`src/rtl/social_energy_fsm.sv`:
```
// Four-mood social-energy state machine: HAPPY / AWKWARD / VERY_HAPPY / DRAINED,
// driven by a saturating energy counter and a minimum-dwell anti-flicker timer.
module social_energy_fsm #(
  parameter int ENERGY_W       = 6,
  parameter int ENERGY_MAX     = 48,
  parameter int DRAIN_UNKNOWN  = 4,
  parameter int DRAIN_KNOWN    = 1,
  parameter int RECHARGE       = 3,
  parameter int LOW_THRESH     = 8,
  parameter int RECOVER_THRESH = 24,
  parameter int MIN_DWELL      = 3
) (
  input  logic                clk,
  input  logic                reset,
  input  logic                unknown_people,
  input  logic                comfort_zone,
  input  logic                known_people,
  output logic [2:0]          out,
  output logic [ENERGY_W-1:0] energy,
  output logic                drained,
  output logic                state_chg
);

  localparam int DWELL_W = (MIN_DWELL < 2) ? 1 : $clog2(MIN_DWELL + 1);

  typedef enum logic [2:0] {
    HAPPY      = 3'b000,
    AWKWARD    = 3'b001,
    VERY_HAPPY = 3'b010,
    DRAINED    = 3'b011
  } mood_t;

  typedef enum logic [1:0] {
    DOM_NONE,
    DOM_UNKNOWN,
    DOM_KNOWN,
    DOM_COMFORT
  } dom_t;

  mood_t                state;
  mood_t                state_next;
  dom_t                 dom;
  logic [DWELL_W-1:0]   dwell;
  logic [DWELL_W-1:0]   dwell_next;
  logic [ENERGY_W-1:0]  energy_next;
  int                   e_cur;
  int                   e_new;

  // NOTE: every signal written here gets a default first so no latch is inferred.
  always_comb begin
    dom         = DOM_NONE;
    e_cur       = int'(energy);
    e_new       = e_cur;
    state_next  = state;
    dwell_next  = dwell;

    // Each mood resolves simultaneous inputs with its own priority.
    case (state)
      HAPPY: begin
        if      (known_people)   dom = DOM_KNOWN;
        else if (unknown_people) dom = DOM_UNKNOWN;
        else if (comfort_zone)   dom = DOM_COMFORT;
      end
      AWKWARD: begin
        if      (unknown_people) dom = DOM_UNKNOWN;
        else if (comfort_zone)   dom = DOM_COMFORT;
        else if (known_people)   dom = DOM_KNOWN;
      end
      VERY_HAPPY: begin
        if      (comfort_zone)   dom = DOM_COMFORT;
        else if (known_people)   dom = DOM_KNOWN;
        else if (unknown_people) dom = DOM_UNKNOWN;
      end
      DRAINED: begin
        if (comfort_zone) dom = DOM_COMFORT;
      end
      default: dom = DOM_NONE;
    endcase

    // Saturating energy update; never wraps at either end.
    case (dom)
      DOM_UNKNOWN: e_new = (e_cur > DRAIN_UNKNOWN) ? e_cur - DRAIN_UNKNOWN : 0;
      DOM_KNOWN:   e_new = (e_cur > DRAIN_KNOWN) ? e_cur - DRAIN_KNOWN : 0;
      DOM_COMFORT: e_new = (e_cur + RECHARGE > ENERGY_MAX) ? ENERGY_MAX : e_cur + RECHARGE;
      default:     e_new = e_cur;
    endcase
    energy_next = ENERGY_W'(e_new);

    if (state != HAPPY && state != AWKWARD && state != VERY_HAPPY && state != DRAINED) begin
      state_next = AWKWARD;
    end else if (state != DRAINED && e_cur <= LOW_THRESH) begin
      state_next = DRAINED;
    end else if (state == DRAINED) begin
      if (e_cur >= RECOVER_THRESH) state_next = VERY_HAPPY;
    end else if (dwell == DWELL_W'(MIN_DWELL)) begin
      case (dom)
        DOM_KNOWN:   state_next = HAPPY;
        DOM_UNKNOWN: state_next = AWKWARD;
        DOM_COMFORT: state_next = VERY_HAPPY;
        default:     state_next = state;
      endcase
    end

    if (state_next != state)                 dwell_next = '0;
    else if (dwell != DWELL_W'(MIN_DWELL))   dwell_next = dwell + 1'b1;
  end

  // NOTE: sequential state uses non-blocking assignments only.
  // out/drained are registered from the next state so they always mirror the state register.
  always_ff @(posedge clk) begin
    if (reset) begin
      state     <= AWKWARD;
      energy    <= ENERGY_W'(ENERGY_MAX);
      dwell     <= '0;
      state_chg <= 1'b0;
      out       <= AWKWARD;
      drained   <= 1'b0;
    end else begin
      state     <= state_next;
      energy    <= energy_next;
      dwell     <= dwell_next;
      state_chg <= (state_next != state);
      out       <= state_next;
      drained   <= (state_next == DRAINED);
    end
  end

endmodule

```
`config.mk`:
```
export PLATFORM = asap7
export DESIGN_NAME = social_energy_fsm
export DESIGN_NICKNAME = d
export VERILOG_FILES = /design/src/rtl/social_energy_fsm.sv
export SDC_FILE = /design/constraint.sdc
export NUM_CORES = 1
export LEC_CHECK = 0
export BUFFER_PORTS_ARGS = -buffer_cell BUFx2_ASAP7_75t_R
export CAP_MARGIN = 5
export CORE_MARGIN = 1
export CORE_UTILIZATION = 61
export CORNER = WC
export DETAILED_ROUTE_END_ITERATION = 10
export PLACE_DENSITY = 0.94
export SETUP_SLACK_MARGIN = 5.0
export SYNTH_ARGS = -nofsm -noshare
export SYNTH_HDL_FRONTEND = slang
export SYNTH_SLANG_ARGS = --single-unit
export TNS_END_PERCENT = 10
```
`constraint.sdc`:
```
# times in ps, capacitances in fF
create_clock -name clk -period 830 [get_ports clk]
set_input_delay 41.5 -clock clk [delete_from_list [all_inputs] [get_ports clk]]
set_output_delay 41.5 -clock clk [all_outputs]
set_load 1 [all_outputs]
```
; After elaboration in Yosys (flattened, before gate mapping)
; Index checks and enable logic that the tools add are counted.
[word_totals]
register_bits = 13
inputBits = 5
output_inout_bits = 11
elab_cells = 55
[classes]
n_addsub = 4
n_lt_le_gt_ge = 5
eq_ne = 13
muxes = 20
n_reduce_logical = 8
[ops]
columns = op, n
row1 = two-way mux 6 bit, 3
row2 = case mux 6 bit (3 select lines), 1
row3 = two-way mux 2 bit, 8
row4 = two-way mux 3 bit, 5
row5 = "equality test 3 x 2 -> 1 bit, second input constant", 3
row6 = case mux 3 bit (3 select lines), 1
row7 = case mux 2 bit (4 select lines), 1
row8 = "adder 6 x 2 -> 7 bit, second input constant", 1
row9 = "greater-than comparator 7 x 6 -> 1 bit, second input constant", 1
row10 = "equality test 2 bit, second input constant", 3
row11 = "greater-or-equal comparator 6 x 5 -> 1 bit, second input constant", 1
row12 = "greater-than comparator 6 x 1 -> 1 bit, second input constant", 1
row13 = "greater-than comparator 6 x 3 -> 1 bit, second input constant", 1
row14 = "<= comparator 6 x 4 -> 1 bit, second input constant", 1
row15 = "inequality test 3 x 2 -> 1 bit, second input constant", 2
row16 = nonzero test 3 bit, 2
row17 = "subtractor 6 x 1 -> 6 bit, second input constant", 1
row18 = "subtractor 6 x 3 -> 6 bit, second input constant", 1
row19 = logical AND 1 bit, 4
row20 = "equality test 3 x 1 -> 1 bit, second input constant", 1
row21 = zero test 3 bit, 1
row22 = "inequality test 3 x 1 -> 1 bit, second input constant", 1
row23 = inequality test 3 bit, 1
row24 = "adder 2 x 1 -> 2 bit, second input constant", 1
row25 = 4 further kinds, 4

; Longest topological paths before layout
; Gate-level depths: netlist of the first run.
[logic_depth]
word_depth = 12
depth_mapped = 8
ltp_nobuf = 6

; Worst setup path after synthesis of the first run
; No wires, ideal clock.
[synth_timing]
path_kind = flip-flop to flip-flop
startpoint = reg energy[1]
endpoint = reg energy[2]
arrival_time_ps = 403.6
required_ps = 822.1
setup_slack_ps = 418.5
path_stages_with_launch = 8
path_cell_list = DFFHQNx1 -> AND5x1 -> INVx1 -> OA211x2 -> AO21x1 -> AO221x1 -> OA211x2 -> BUFx6f
[synth_via]
elab_chain_len = 4
elab_cells_between_ends = 10
classes_between = 3 x add/sub / 3 x order compare / 4 x mux
[synth_rtl]
columns = element, line_no
row1 = "start, declared", 19  ; output logic [ENERGY_W-1:0] energy,
row2 = "start signal, assigned", 113  ; energy <= ENERGY_W'(ENERGY_MAX);
row3 = "start signal, assigned", 120  ; energy <= energy_next;
row4 = adder 6 x 2 -> 7 bit, 84  ; DOM_COMFORT: e_new = (e_cur + RECHARGE > ENERGY_MAX) ? ENERGY_MAX : e_cur + RECHARGE;
row5 = greater-than comparator 7 x 6 -> 1 bit, 84
row6 = two-way mux 6 bit, 84
row7 = case mux 6 bit (3 select lines) *, 81  ; case (dom)
; Mark *: on every way between the ends. The rest lies on a longest branch, timed or not.
; A chain may end at the register's enable or synchronous reset.

; Final worst setup path of the first run
[layout_timing]
startpoint = reg energy[3]
endpoint = reg energy[2]
[layout_via]
elab_chain_len = 4
elab_cells_between_ends = 8
classes_between = 1 x add/sub / 3 x order compare / 4 x mux
[layout_rtl]
columns = element, line_no
row1 = adder 6 x 2 -> 7 bit, -
row2 = greater-than comparator 7 x 6 -> 1 bit, 84
row3 = two-way mux 6 bit, 84
row4 = case mux 6 bit (3 select lines) *, 81
; Marks and branches as above.

==> run summary, run 1 <==
The I/O pin count came out at 16. The final worst-path setup slack is 396 ps. The flow ran to the end, and the final reports show no timing, DRC or antenna violations.

The share of Yosys cell area claimed by the top area cell type came out at 0.242. The maximum frequency from static timing analysis is 2.30 GHz. The floorplan die area is around 47 sq um.

The CTS buffer count came out at 3. The startpoint identified for the worst hold timing path is reset. The routability congestion estimate is 0.533. In the finished design, the share of the clock period the worst path needs comes to 0.523. The number of remaining DRC errors came out at 0. The measured slew at the worst slew-check pin came out at around 140 ps.

The via density per instance is 7.04. At the placement stage, the worst setup path has a slack of 404 ps. The floorplan step defined a core boundary enclosing 22.1 sq um.

Traced cell by cell, the critical path runs through AND5x1 > INVx1 > OA211x2 > AO21x1 > AO221x1 > OA211x2. The highest net fanout along the worst path came out at 12. Max-cap violations in this run came to 0. The clock-pin slew reported for the worst setup and hold paths after clock tree synthesis came out at 36 ps. Once the clock tree was built, the resizer swapped 0 gates to a different size. The peak supply drop came out at approximately 2600 uV.

The data required time of the critical path came out at 888 ps. After legalization and detailed placement, the total HPWL measured 220 microns. The floorplan step set the die height to 6.87 microns. The most numerous cell in the Yosys netlist is INVx1. Summing all placed instances gives a cell area of 15.6 sq um.

The clock passes through at most 2 buffers. Once detail routing completed, the nets flagged for antenna violations numbered 0. The number of synthesis warnings came out at 1. The arrival time at the worst endpoint is 493 ps. The finished cells cover 16.0 sq um. Sorting the synthesized cells by how often they occur yields INVx1, OA21x2, DFFHQNx1, AO21x1, NOR2x1. The routed wire length is 284 microns. The number of register bits inferred by synthesis came out at 12. After the first detailed-routing iteration, the DRC count stood at 24. The worst reg2reg path startpoint is energy[3].

The global-route usage over all layers is 0.0757. Setup repair after global routing left no endpoint under its margin. Of all flip-flops after synthesis, the portion carrying an async set or reset was 0. The via count of the first global-routing pass is 1027. Measured in cells, the most critical reg-to-reg path has a length of 6. The final number of hold-violating endpoints is 0.

The type of the setup path with the least slack is reg -> reg. In this design, the critical path's most frequently occurring cell is OA211x2. The setup skew after layout came out at 4.26 ps. For this run, the leading register cell type out of synthesis is DFFHQNx1.

The count of buffers added on input and output ports is 14. The setup-violating endpoint count in the final report came out at 0. The leakage power summed over all cells came out at between 150 and 200 nW. The type of destination of the critical path is a register. In this run the critical register-to-register path is captured at energy[2].

The total instance count after detailed placement came out at 165. The M3 wire length is 139 microns. The vias after detailed routing came out at 1189. Of all cell types, the one taking the most synthesized area is DFFHQNx1.

The M2 wire length came out at 96 microns. The net count after synthesis is 131. The growth of design area from synthesis to finish came out at 10.6%. The number of buffers inserted to repair setup after CTS came out at 0.

The stage delay of the slowest cell on the critical path came out at 138 ps. TritonCTS built the clock tree. The worst slew slack as a fraction of its limit is 0.552. The level count of the clock H-tree came out at 1. The depth of the worst hold-timing path is 2. In this run the top signal layer used is M5.

The number of diodes added for antenna fixing is 0. The filler-free cell count of the finished design is roughly 170. The die is 6.87 microns wide. The initial standard-cell utilization of the core is 0.655. The number of max-slew violations in the final report is 0. The remaining global-route overflow is 0.

In this run the clock root is driven by a BUFx2. The number of hold buffers added after cts is 0. The setup slack of the worst register-to-register path is between 300 and 400 ps.

The placement row count is 17. The kind of path behind the tightest hold check is in -> reg. The power per cell area is 5510 mW/mm^2.

Entering global routing, the biggest net connects 13 pins. The minimum clock period is approximately 430 ps. The area occupied by multi-input gates is slightly above 9 sq um. The sequential cell area fraction in the yosys report came out at 0.242. Fill cells in the final layout number 114. The synthesized area divided by synthesized cell count is between 0.1 and 0.15 sq um. The total standard cell area after synthesis came out at 14.4 sq um. The first TritonRoute pass finished after 3 iterations. Clock tree synthesis found a total of 12 sinks. Wire segments on M4 add up to 36 microns in the final route.

The routed length per instance is 1.68 microns. The setup TNS after final layout came out at 0 ps. The cell count after synthesis came out at around 130.

The share of final-layout standard cells stronger than drive strength 1 came out at 0.400. At the later pin of the worst-skew pair, clock insertion delay measures 62 ps. The number of different library cells in the post-synthesis netlist came out at 30.

Overall power consumption after layout is estimated at 0.0000881 W. The first-pass GRT wire length is 468 microns. By area the synthesized netlist is led by DFFHQNx1, OA21x2, AO21x1, NOR2x1, AOI21x1.

The type of element launching the critical path is a register. The register cell area after layout is 3.50 sq um. The post-layout net count came out at 141. The worst min-delay path endpoint is state[1]. On the critical path, the stage with the largest delay is an instance of DFFHQNx1.
worst max path at each step:
stage / to / start / slack (ps) / cells after the start
finish: energy[2] / energy[3] / 396 / 6
global route: dwell[0] / energy[1] / 386 / 6
CTS: energy[2] / energy[3] / 398 / 6
detailed placement: energy[2] / energy[3] / 404 / 6
global placement: energy[2] / energy[3] / 408 / 6
floorplan: energy[2] / energy[1] / 419 / 7
sequential cells by signal (all words and copies together), names as in the netlist:
| signal | count |
|---|---|
| energy | 6 |
| dwell | 2 |
| state | 2 |
| drained | 1 |
| state_chg | 1 |
kinds of logic after synthesis:
family,Yosys count,synth area share
simple gates,37,0.236
compound gates,46,0.372
xor+xnor,3,0.0333
buf+inv,27,0.113
flops,12,0.242
other cells,1,0.00303
worst max-delay path: cells and delay by family, from the launching register on:
kind,cells,cell delay (ps)
AOI/OAI and AO/OA,4,200
DFF,1,138
and+or+nand+nor,1,78
buffers and inverters,1,14
through the flow:
| stage | hold WS, ps | util |
|---|---|---|
| finish | 11.6 | 0.724 |
| global route | 8.88 | 0.724 |
| CTS | 9.12 | 0.724 |
| detailed placement | 83.3 | 0.709 |
| global placement | 83.2 | 0.709 |
| floorplan | 34.3 | - |
power by group:
group / leakage (nW) / total, W / switching (W) / internal [W]
Combinational: 149 / 0.0000483 / 0.0000217 / 0.0000264
Sequential: 34.5 / 0.0000306 / 0.00000877 / 0.0000218
Clock: 4.71 / 0.00000923 / 0.00000464 / 0.00000459
layer usage:
layer,global-route usage,vias up
M7,0,-
M5,0.0412,0
M4,0.0129,15
M3,0.148,106
M6,0,0
M2,0.167,612
M1,-,456
layout make-up:
cell class	instances	area share
clock buffer	4	0.0210
timing repair buffer	14	0.0639
inverter	18	0.0511
tap	34	0.0620
sequential	12	0.219
multi-input combinational	86	0.580
tie	1	0.00274
placed cells by master (no fill, tap or decap), types with 2 or more instances in the layout:
cell / instances
AOI21x1: 6
AOI211x1: 2
AND5x1: 2
OR2x2: 5
NAND2x1: 5
OA21x2: 14
BUFx2: 17
INVx1: 16
DFFHQNx1: 12
AO21x1: 9
OAI21x1: 3
AND3x1: 4
OR4x1: 2
XNOR2x2: 3
OA211x2: 4
OR5x1: 3
INVx2: 2
NOR2x1: 9
AND2x2: 6
AO221x1: 2
(Power assumes the default switching activity.)
==> run 2: changes to the inputs <==
--- a/config.mk
+++ b/config.mk
@@ -8,10 +8,10 @@
 export BUFFER_PORTS_ARGS = -buffer_cell BUFx2_ASAP7_75t_R
 export CAP_MARGIN = 5
 export CORE_MARGIN = 1
-export CORE_UTILIZATION = 61
+export CORE_UTILIZATION = 57
 export CORNER = WC
 export DETAILED_ROUTE_END_ITERATION = 10
-export PLACE_DENSITY = 0.94
+export PLACE_DENSITY = 0.9
 export SETUP_SLACK_MARGIN = 5.0
 export SYNTH_ARGS = -nofsm -noshare
 export SYNTH_HDL_FRONTEND = slang
==> constraint.sdc (replaced) <==
# times in ps, capacitances in fF
create_clock -name clk -period 435 [get_ports clk]
set_input_delay 21.75 -clock clk [delete_from_list [all_inputs] [get_ports clk]]
set_output_delay 21.75 -clock clk [all_outputs]
set_load 1 [all_outputs]
==> run 2 against run 1 <==
Effect of this change:
- core utilization down 1.7 points
- clock skew down 0.14 ps
- design area up 6.9%
- hold slack better by 3.5 ps
- die area up 5.0%
- sequential power up 74%
- first-iteration DRC count up 79%
- worst setup slack worse by 380 ps
- power up 100%
- combinational power up 120%
- fmax up 3.4%
- largest cell class unchanged
- highest routed layer unchanged
==> run summary, run 2 (synthesis gave the netlist of run 1 again) <==
The horizontal die dimension came out at 7.03 microns. The maximum frequency from static timing analysis came out at 2.38 GHz. The wire length on M4 came out at 36 microns. The routed length per instance came out at 1.57 microns. The worst reg2reg path startpoint is energy[2]. The initial standard-cell utilization of the core is 0.598. Setup violations remaining at the end of the flow were counted as 0. The final design instance area without fill came out at 17.1 sq um. The level count of the clock H-tree came out at 1. The routed wire length came out at 291 microns. The register with the most flip-flops is energy.

The congestion estimate from routability-driven global placement came to 0.490. The M3 wire length came out at 145 microns. The leakage power summed over all cells came out at 208 nW. The measured slew at the worst slew-check pin came out at 126 ps. The register cell area after layout is 3.51 sq um. In the layout the commonest cells are BUFx2, INVx1, OA21x2.

The highest net fanout along the worst path came out at 7. The depth of the worst hold-timing path is 3. TritonCTS built the clock tree. The largest net degree at the start of global routing is 10.

The placed instances occupy a cell area of 16.5 sq um. TritonCTS created 3 clock buffers. The flip-flop count of the largest register after layout came out at 6. The worst slew slack as a fraction of its limit came out at 0.607.

In the final layout, the share of cells above drive strength 1 is 0.463. STA classifies the critical path endpoint as a register. The number of diodes added for antenna fixing is 0. Setup total negative slack on the finished layout was measured at 0 ps.

The flow ran to the end, and the final reports show no timing, DRC or antenna violations. The quantity of I/O buffers inserted on ports is 14. The setup slack of the worst register-to-register path is 15 ps. Dividing the detail-routed via count by the number of cells gives 6.61. The final number of hold-violating endpoints came to 0. The via count of the first global-routing pass came out at between 1000 and 1500. The clock tree buffer depth came out at 2. The type of element launching the critical path is a register. At the end of the flow, the number of nets in the layout was 155. Relative to the synthesized area, the layout overhead comes to 18.3%. The endpoint identified for the worst register-to-register timing path is dwell[1].

The core region is ~24 sq um. On the final layout, the worst clock skew is about 4 ps. Counting every sink on the clock net gives 12. For this run, the total global-route usage over all layers was measured as 0.0757. The M2 wire length is about 100 microns. The floorplan die area came out at between 40 and 50 sq um. The first-pass GRT wire length is 487 microns. The vias after detailed routing came out at 1222. The clock insertion delay at the later pin of the skew report came out at between 60 and 70 ps. For this run, the detailed router's first-pass iteration total came to 2. After clock tree synthesis, the clock-pin slew on the worst setup and hold paths is 37 ps. The largest registers in the layout are energy x6, dwell x2, state x2. The detailed router finished its first iteration with 43 violations. For this run the aggregate overflow at the end of global routing stands at 0.

The antenna violation net count after detailed routing came out at 0. Fill cells in the final layout number between 100 and 150. Setup repair after global routing left no endpoint under its margin. For hold timing, the worst endpoint is energy[1]. The setup path with the least slack is of type reg -> reg. The number of max-slew violations in the final report came to 0. The post-layout total power came out at 0.000176 W.

The arrival time at the worst endpoint came out at roughly 460 ps. The power per cell area came out at around 10000 mW/mm^2. The placement row count came out at 18. The die is 7.03 microns tall.

The wire-length estimate of the detail-placed layout is 224 microns. The worst hold path belongs to the class in -> reg. The peak supply drop is 4170 uV. The number of remaining DRC errors came out at 0.

Counting cells, the worst reg-to-reg path comes to 6. The number of max-cap violations is 0. The area occupied by multi-input gates came out at 9.27 sq um. The data required time of the critical path is 476 ps.

The startpoint of the most critical hold path is reset. In this run the clock root is driven by a BUFx2. Of the available clock period, the critical path in the final layout requires 0.966. Leaving out fill and tap cells, the most frequent cell in the layout is BUFx2. The I/O pin count is 16. The minimum clock period is 420 ps.
run 2: how the worst max path moves through the flow:
stage / startpoint / end / slack (ps)
floorplan: energy[1] / energy[2] / 24
global placement: energy[2] / dwell[1] / 26
detailed placement: state[1] / dwell[0] / 15
CTS: state[1] / dwell[0] / 11
global route: energy[2] / dwell[0] / 5
finish: energy[2] / dwell[1] / 15
run 2: worst max-delay path, stage by stage, from the launching register on:
cell	delay, ps
DFFHQNx1	112
AND3x1	62
NOR2x1	28
OR3x1	48
AND5x1	41
OR5x1	83
AOI21x1	24
run 2: area by class of cell:
cell class                      instances  share of cell area
Multi-Input combinational cell         86               0.543
Sequential cell                        12               0.206
Timing Repair Buffer                   28               0.120
Tap cell                               36              0.0614
Inverter                               18              0.0478
Clock buffer                            4              0.0196
Tie cell                                1             0.00256
run 2: stage by stage:
step | hold slack (ps) | util | std cells | setup WS, ps
after detailed placement | 64.1 | 0.684 | 178 | 14.8
final | 15.1 | 0.708 | 185 | 14.8
after CTS | 13.1 | 0.701 | 183 | 11.5
after global placement | 62.9 | 0.684 | 178 | 26.3
after global routing | 12.4 | 0.708 | 185 | 5.43
after floorplan | 14.6 | - | 126 | 23.5
run 2: per-layer routing:
layer / vias up / part of all wire / global-route usage
M7: - / 0 / 0
M6: 0 / 0 / 0
M5: 0 / 0.031 / 0.0341
M4: 12 / 0.12 / 0.0109
M3: 98 / 0.50 / 0.161
M2: 628 / 0.34 / 0.162
M1: 484 / - / -
run 2: repair_timing:
action / CTS / global route
hold endpoints to repair: 2 / 0
resized for setup: 0 / 1
hold buffers: 1 / 0
setup buffers: 0 / 2
endpoints found under the setup margin: 0 / 2
run 2: where the power goes:
part	total, W	switching [W]	leakage, nW	internal, W
Sequential	0.0000531	0.0000114	35.0	0.0000417
Combinational	0.000105	0.0000481	168	0.0000568
Clock	0.0000177	0.00000896	4.71	0.00000875
Total	0.000176	0.0000685	208	0.000107
==> run 3: changes to the inputs <==
--- a/config.mk
+++ b/config.mk
@@ -8,10 +8,10 @@
 export BUFFER_PORTS_ARGS = -buffer_cell BUFx2_ASAP7_75t_R
 export CAP_MARGIN = 5
 export CORE_MARGIN = 1
-export CORE_UTILIZATION = 57
+export CORE_UTILIZATION = 51
 export CORNER = WC
 export DETAILED_ROUTE_END_ITERATION = 10
-export PLACE_DENSITY = 0.9
+export PLACE_DENSITY = 0.85
 export SETUP_SLACK_MARGIN = 5.0
 export SYNTH_ARGS = -nofsm -noshare
 export SYNTH_HDL_FRONTEND = slang
==> constraint.sdc (replaced) <==
# times in ps, capacitances in fF
create_clock -name clk -period 360 [get_ports clk]
set_input_delay 18 -clock clk [delete_from_list [all_inputs] [get_ports clk]]
set_output_delay 18 -clock clk [all_outputs]
set_load 1 [all_outputs]
==> run 3 against run 2 <==
Effect of this change:
- the run now ends with negative setup slack unresolved
- fmax rose by 6.5%
- design area rose by 16%
- critical path depth did not move
- wire length rose by 12%
- clock power rose by 21%
- power rose by 38%
- critical path type unchanged
==> run summary, run 3 (synthesis gave the netlist of run 1 again) <==
The library cells used most frequently in the layout, excluding fill and tap cells, are BUFx2, INVx1, OA21x2. The I/O pin count came out at 16. The checks that failed: negative setup slack. The share of the clock period used by the worst path is 1.10. The kind of path behind the tightest hold check is in -> reg. The clock-pin slew reported for the worst setup and hold paths after clock tree synthesis is 39 ps. The kind of cell with the highest combined delay along the critical path is compound AO/OA/AOI/OAI gates. The placement row count came out at 19. The quantity of I/O buffers inserted on ports is 14. The number of clock sinks seen by CTS is 12. After detailed routing, the average wire length per cell comes to 1.48 microns. The power dissipated by switching net loads came out at 0.0000916 W. The arrival time at the worst endpoint came out at around 450 ps. In the global route stage, M2 resource usage came out at 0.171. The level count of the clock H-tree came out at 1. The core region area came out at 27.1 sq um. Setup repair after global routing could not meet its margin everywhere.

Setup violations remaining at the end of the flow were counted as 9. The critical path is of the reg -> reg type. The half-perimeter wire length after placement came out at 271 microns.

The stage delay of the slowest cell on the critical path is 115 ps. The worst setup path is captured at a register. TritonCTS created 3 clock buffers. At the end of the flow, the number of nets in the layout was 187.

Power spread over the standard cell area amounts to 12300 mW/mm^2. In this run the deepest clock path goes through 2 buffers. The clock insertion delay at the later pin of the skew report came out at 61 ps.

The via density per instance is 6.16. The highest-delay cell along the critical path is DFFHQNx1. The final worst-path setup slack came out at -34.5 ps. The initial standard-cell utilization of the core came out at 0.532. The highest net fanout along the worst path came out at 6. The M4 usage is 0.0201. The global-route usage over all layers is 0.0813. The antenna violation net count after detailed routing is 0. The routability congestion estimate came out at around 0.53.

STA classifies the critical path startpoint as a register. The most used routing layer is M3. Traced cell by cell, the critical path runs through BUFx3 > OA21x2 > OA211x2 > AO21x1 > AO221x1 > OA211x2. Static timing analysis puts the maximum clock frequency at about 2.5 GHz. The growth of design area from synthesis to finish came out at 37.1%.

The flip-flop count of the largest register after layout came out at 6. The routed layout has 1350 vias. The data required time of the critical path is 417 ps. The floorplan die area came out at 53.6 sq um. 0 antenna diodes ended up in the layout. The minimum clock period is 395 ps.

The number of max-slew violations in the final report came to 0. The final design instance area without fill is 19.8 sq um. The global routing usage on M3 is 0.179.

Of the total power, the clock network draws 0.088. Internal power comes to 0.000152 W. The largest net degree at the start of global routing is 10.

The most common cell after layout, fill and taps aside is BUFx2. The combinational share of power came out at 0.662. The setup skew after layout came out at 5.14 ps. The final number of hold-violating endpoints is 0.

The share of final-layout standard cells stronger than drive strength 1 is 0.569. The cell sitting at the root of the clock tree is a BUFx2. The via count of the first global-routing pass came out at 1319. The largest registers in the layout are energy x6, dwell x2, state x2. The detailed router finished its first iteration with 22 violations.

The combined buffer and inverter count along the critical path came out at 1. The instance area after placement came out at 19.0 sq um. The share of total power consumed by net switching is 0.376. Across the run, the number of max-cap violations was 0.

The register with the most flip-flops is energy. TritonCTS built the clock tree. The number of remaining DRC errors is 0. Of the total power, registers draw 0.249. The horizontal die dimension came out at between 7 and 8 microns. In this run the vertical extent of the chip is 7.32 microns. Summed over all cells, the static leakage comes to 269 nW. The routed wire length is 325 microns. The first-pass GRT wire length came out at 550 microns. The peak supply drop came out at 6220 uV. The run finished, with violations left.

After global routing the overflow that remains totals 0. The measured slew at the worst slew-check pin is between 80 and 90 ps. The worst slew slack as a fraction of its limit is 0.725. The worst slack on hold paths is 12.4 ps. In this design, the critical path's most frequently occurring cell is OA211x2.

The first detailed-routing pass took 2 iterations.
-- run 3: changes by cell type in the layout (fill, tap and decap cells not counted), sizes merged --
cell	change
BUF	+32
-- run 3: repair_timing --
item | in CTS | in global routing
hold buffers | 1 | 0
pin swaps | 9 | 7
setup endpoints to repair | 10 | 10
setup buffers | 3 | 0
hold endpoints to repair | 3 | 0
resized for setup | 7 | 1
-- run 3: stage by stage --
stage	total power [W]	utilization	setup slack (ps)	cells	TNS (ps)
6_report	0.000243	0.730	-34.5	219	-197
5_1_grt	0.000252	0.730	-46.0	219	-285
4_1_cts	0.000243	0.729	-34.1	219	-199
3_5_place_dp	0.000215	0.699	-37.3	211	-228
3_3_place_gp	0.000212	0.699	-31.2	211	-172
2_1_floorplan	0.000169	-	-51.4	126	-156
-- run 3: cell type report --
cell class | count | area [sq um]
multi-input cells | 86 | 9.39
fillers | 129 | 7.33
repair buffers | 60 | 4.61
flip-flops and latches | 12 | 3.50
well taps | 38 | 1.11
inverters | 18 | 0.831
clock buffers | 4 | 0.335
tie cells | 1 | 0.0437
-- run 3: worst paths after layout --
check | startpoint | endpoint | slack (ps) | depth (start not counted)
min reg2reg | dwell[0] | dwell[1] | 111 | 2
max reg2reg | state[0] | energy[2] | -35 | 6
min | reset | state[1] | 12 | 3
max | state[0] | energy[2] | -35 | 6
-- run 3: worst reg2reg max path, delay by kind of cell (launching register included) --
kind	cells	stage delay (ps)
AOI/OAI and AO/OA	5	225
DFF	1	115
buffers and inverters	1	51
-- run 3: routing by layer --
metal / vias to the layer above / wire, microns
M7: - / 0
M6: 0 / 0
M5: 0 / 7
M4: 8 / 35
M3: 85 / 170
M2: 709 / 111
M1: 548 / -
-- run 3: power by group through the flow --
stage | registers (W) | logic, W | clock network [W]
after floorplan | 0.0000613 | 0.000108 | 0
after global placement | 0.0000611 | 0.000151 | 0
after detailed placement | 0.0000611 | 0.000154 | 0
after CTS | 0.0000605 | 0.000161 | 0.0000217
after global routing | 0.0000613 | 0.000168 | 0.0000223
final | 0.0000607 | 0.000161 | 0.0000215
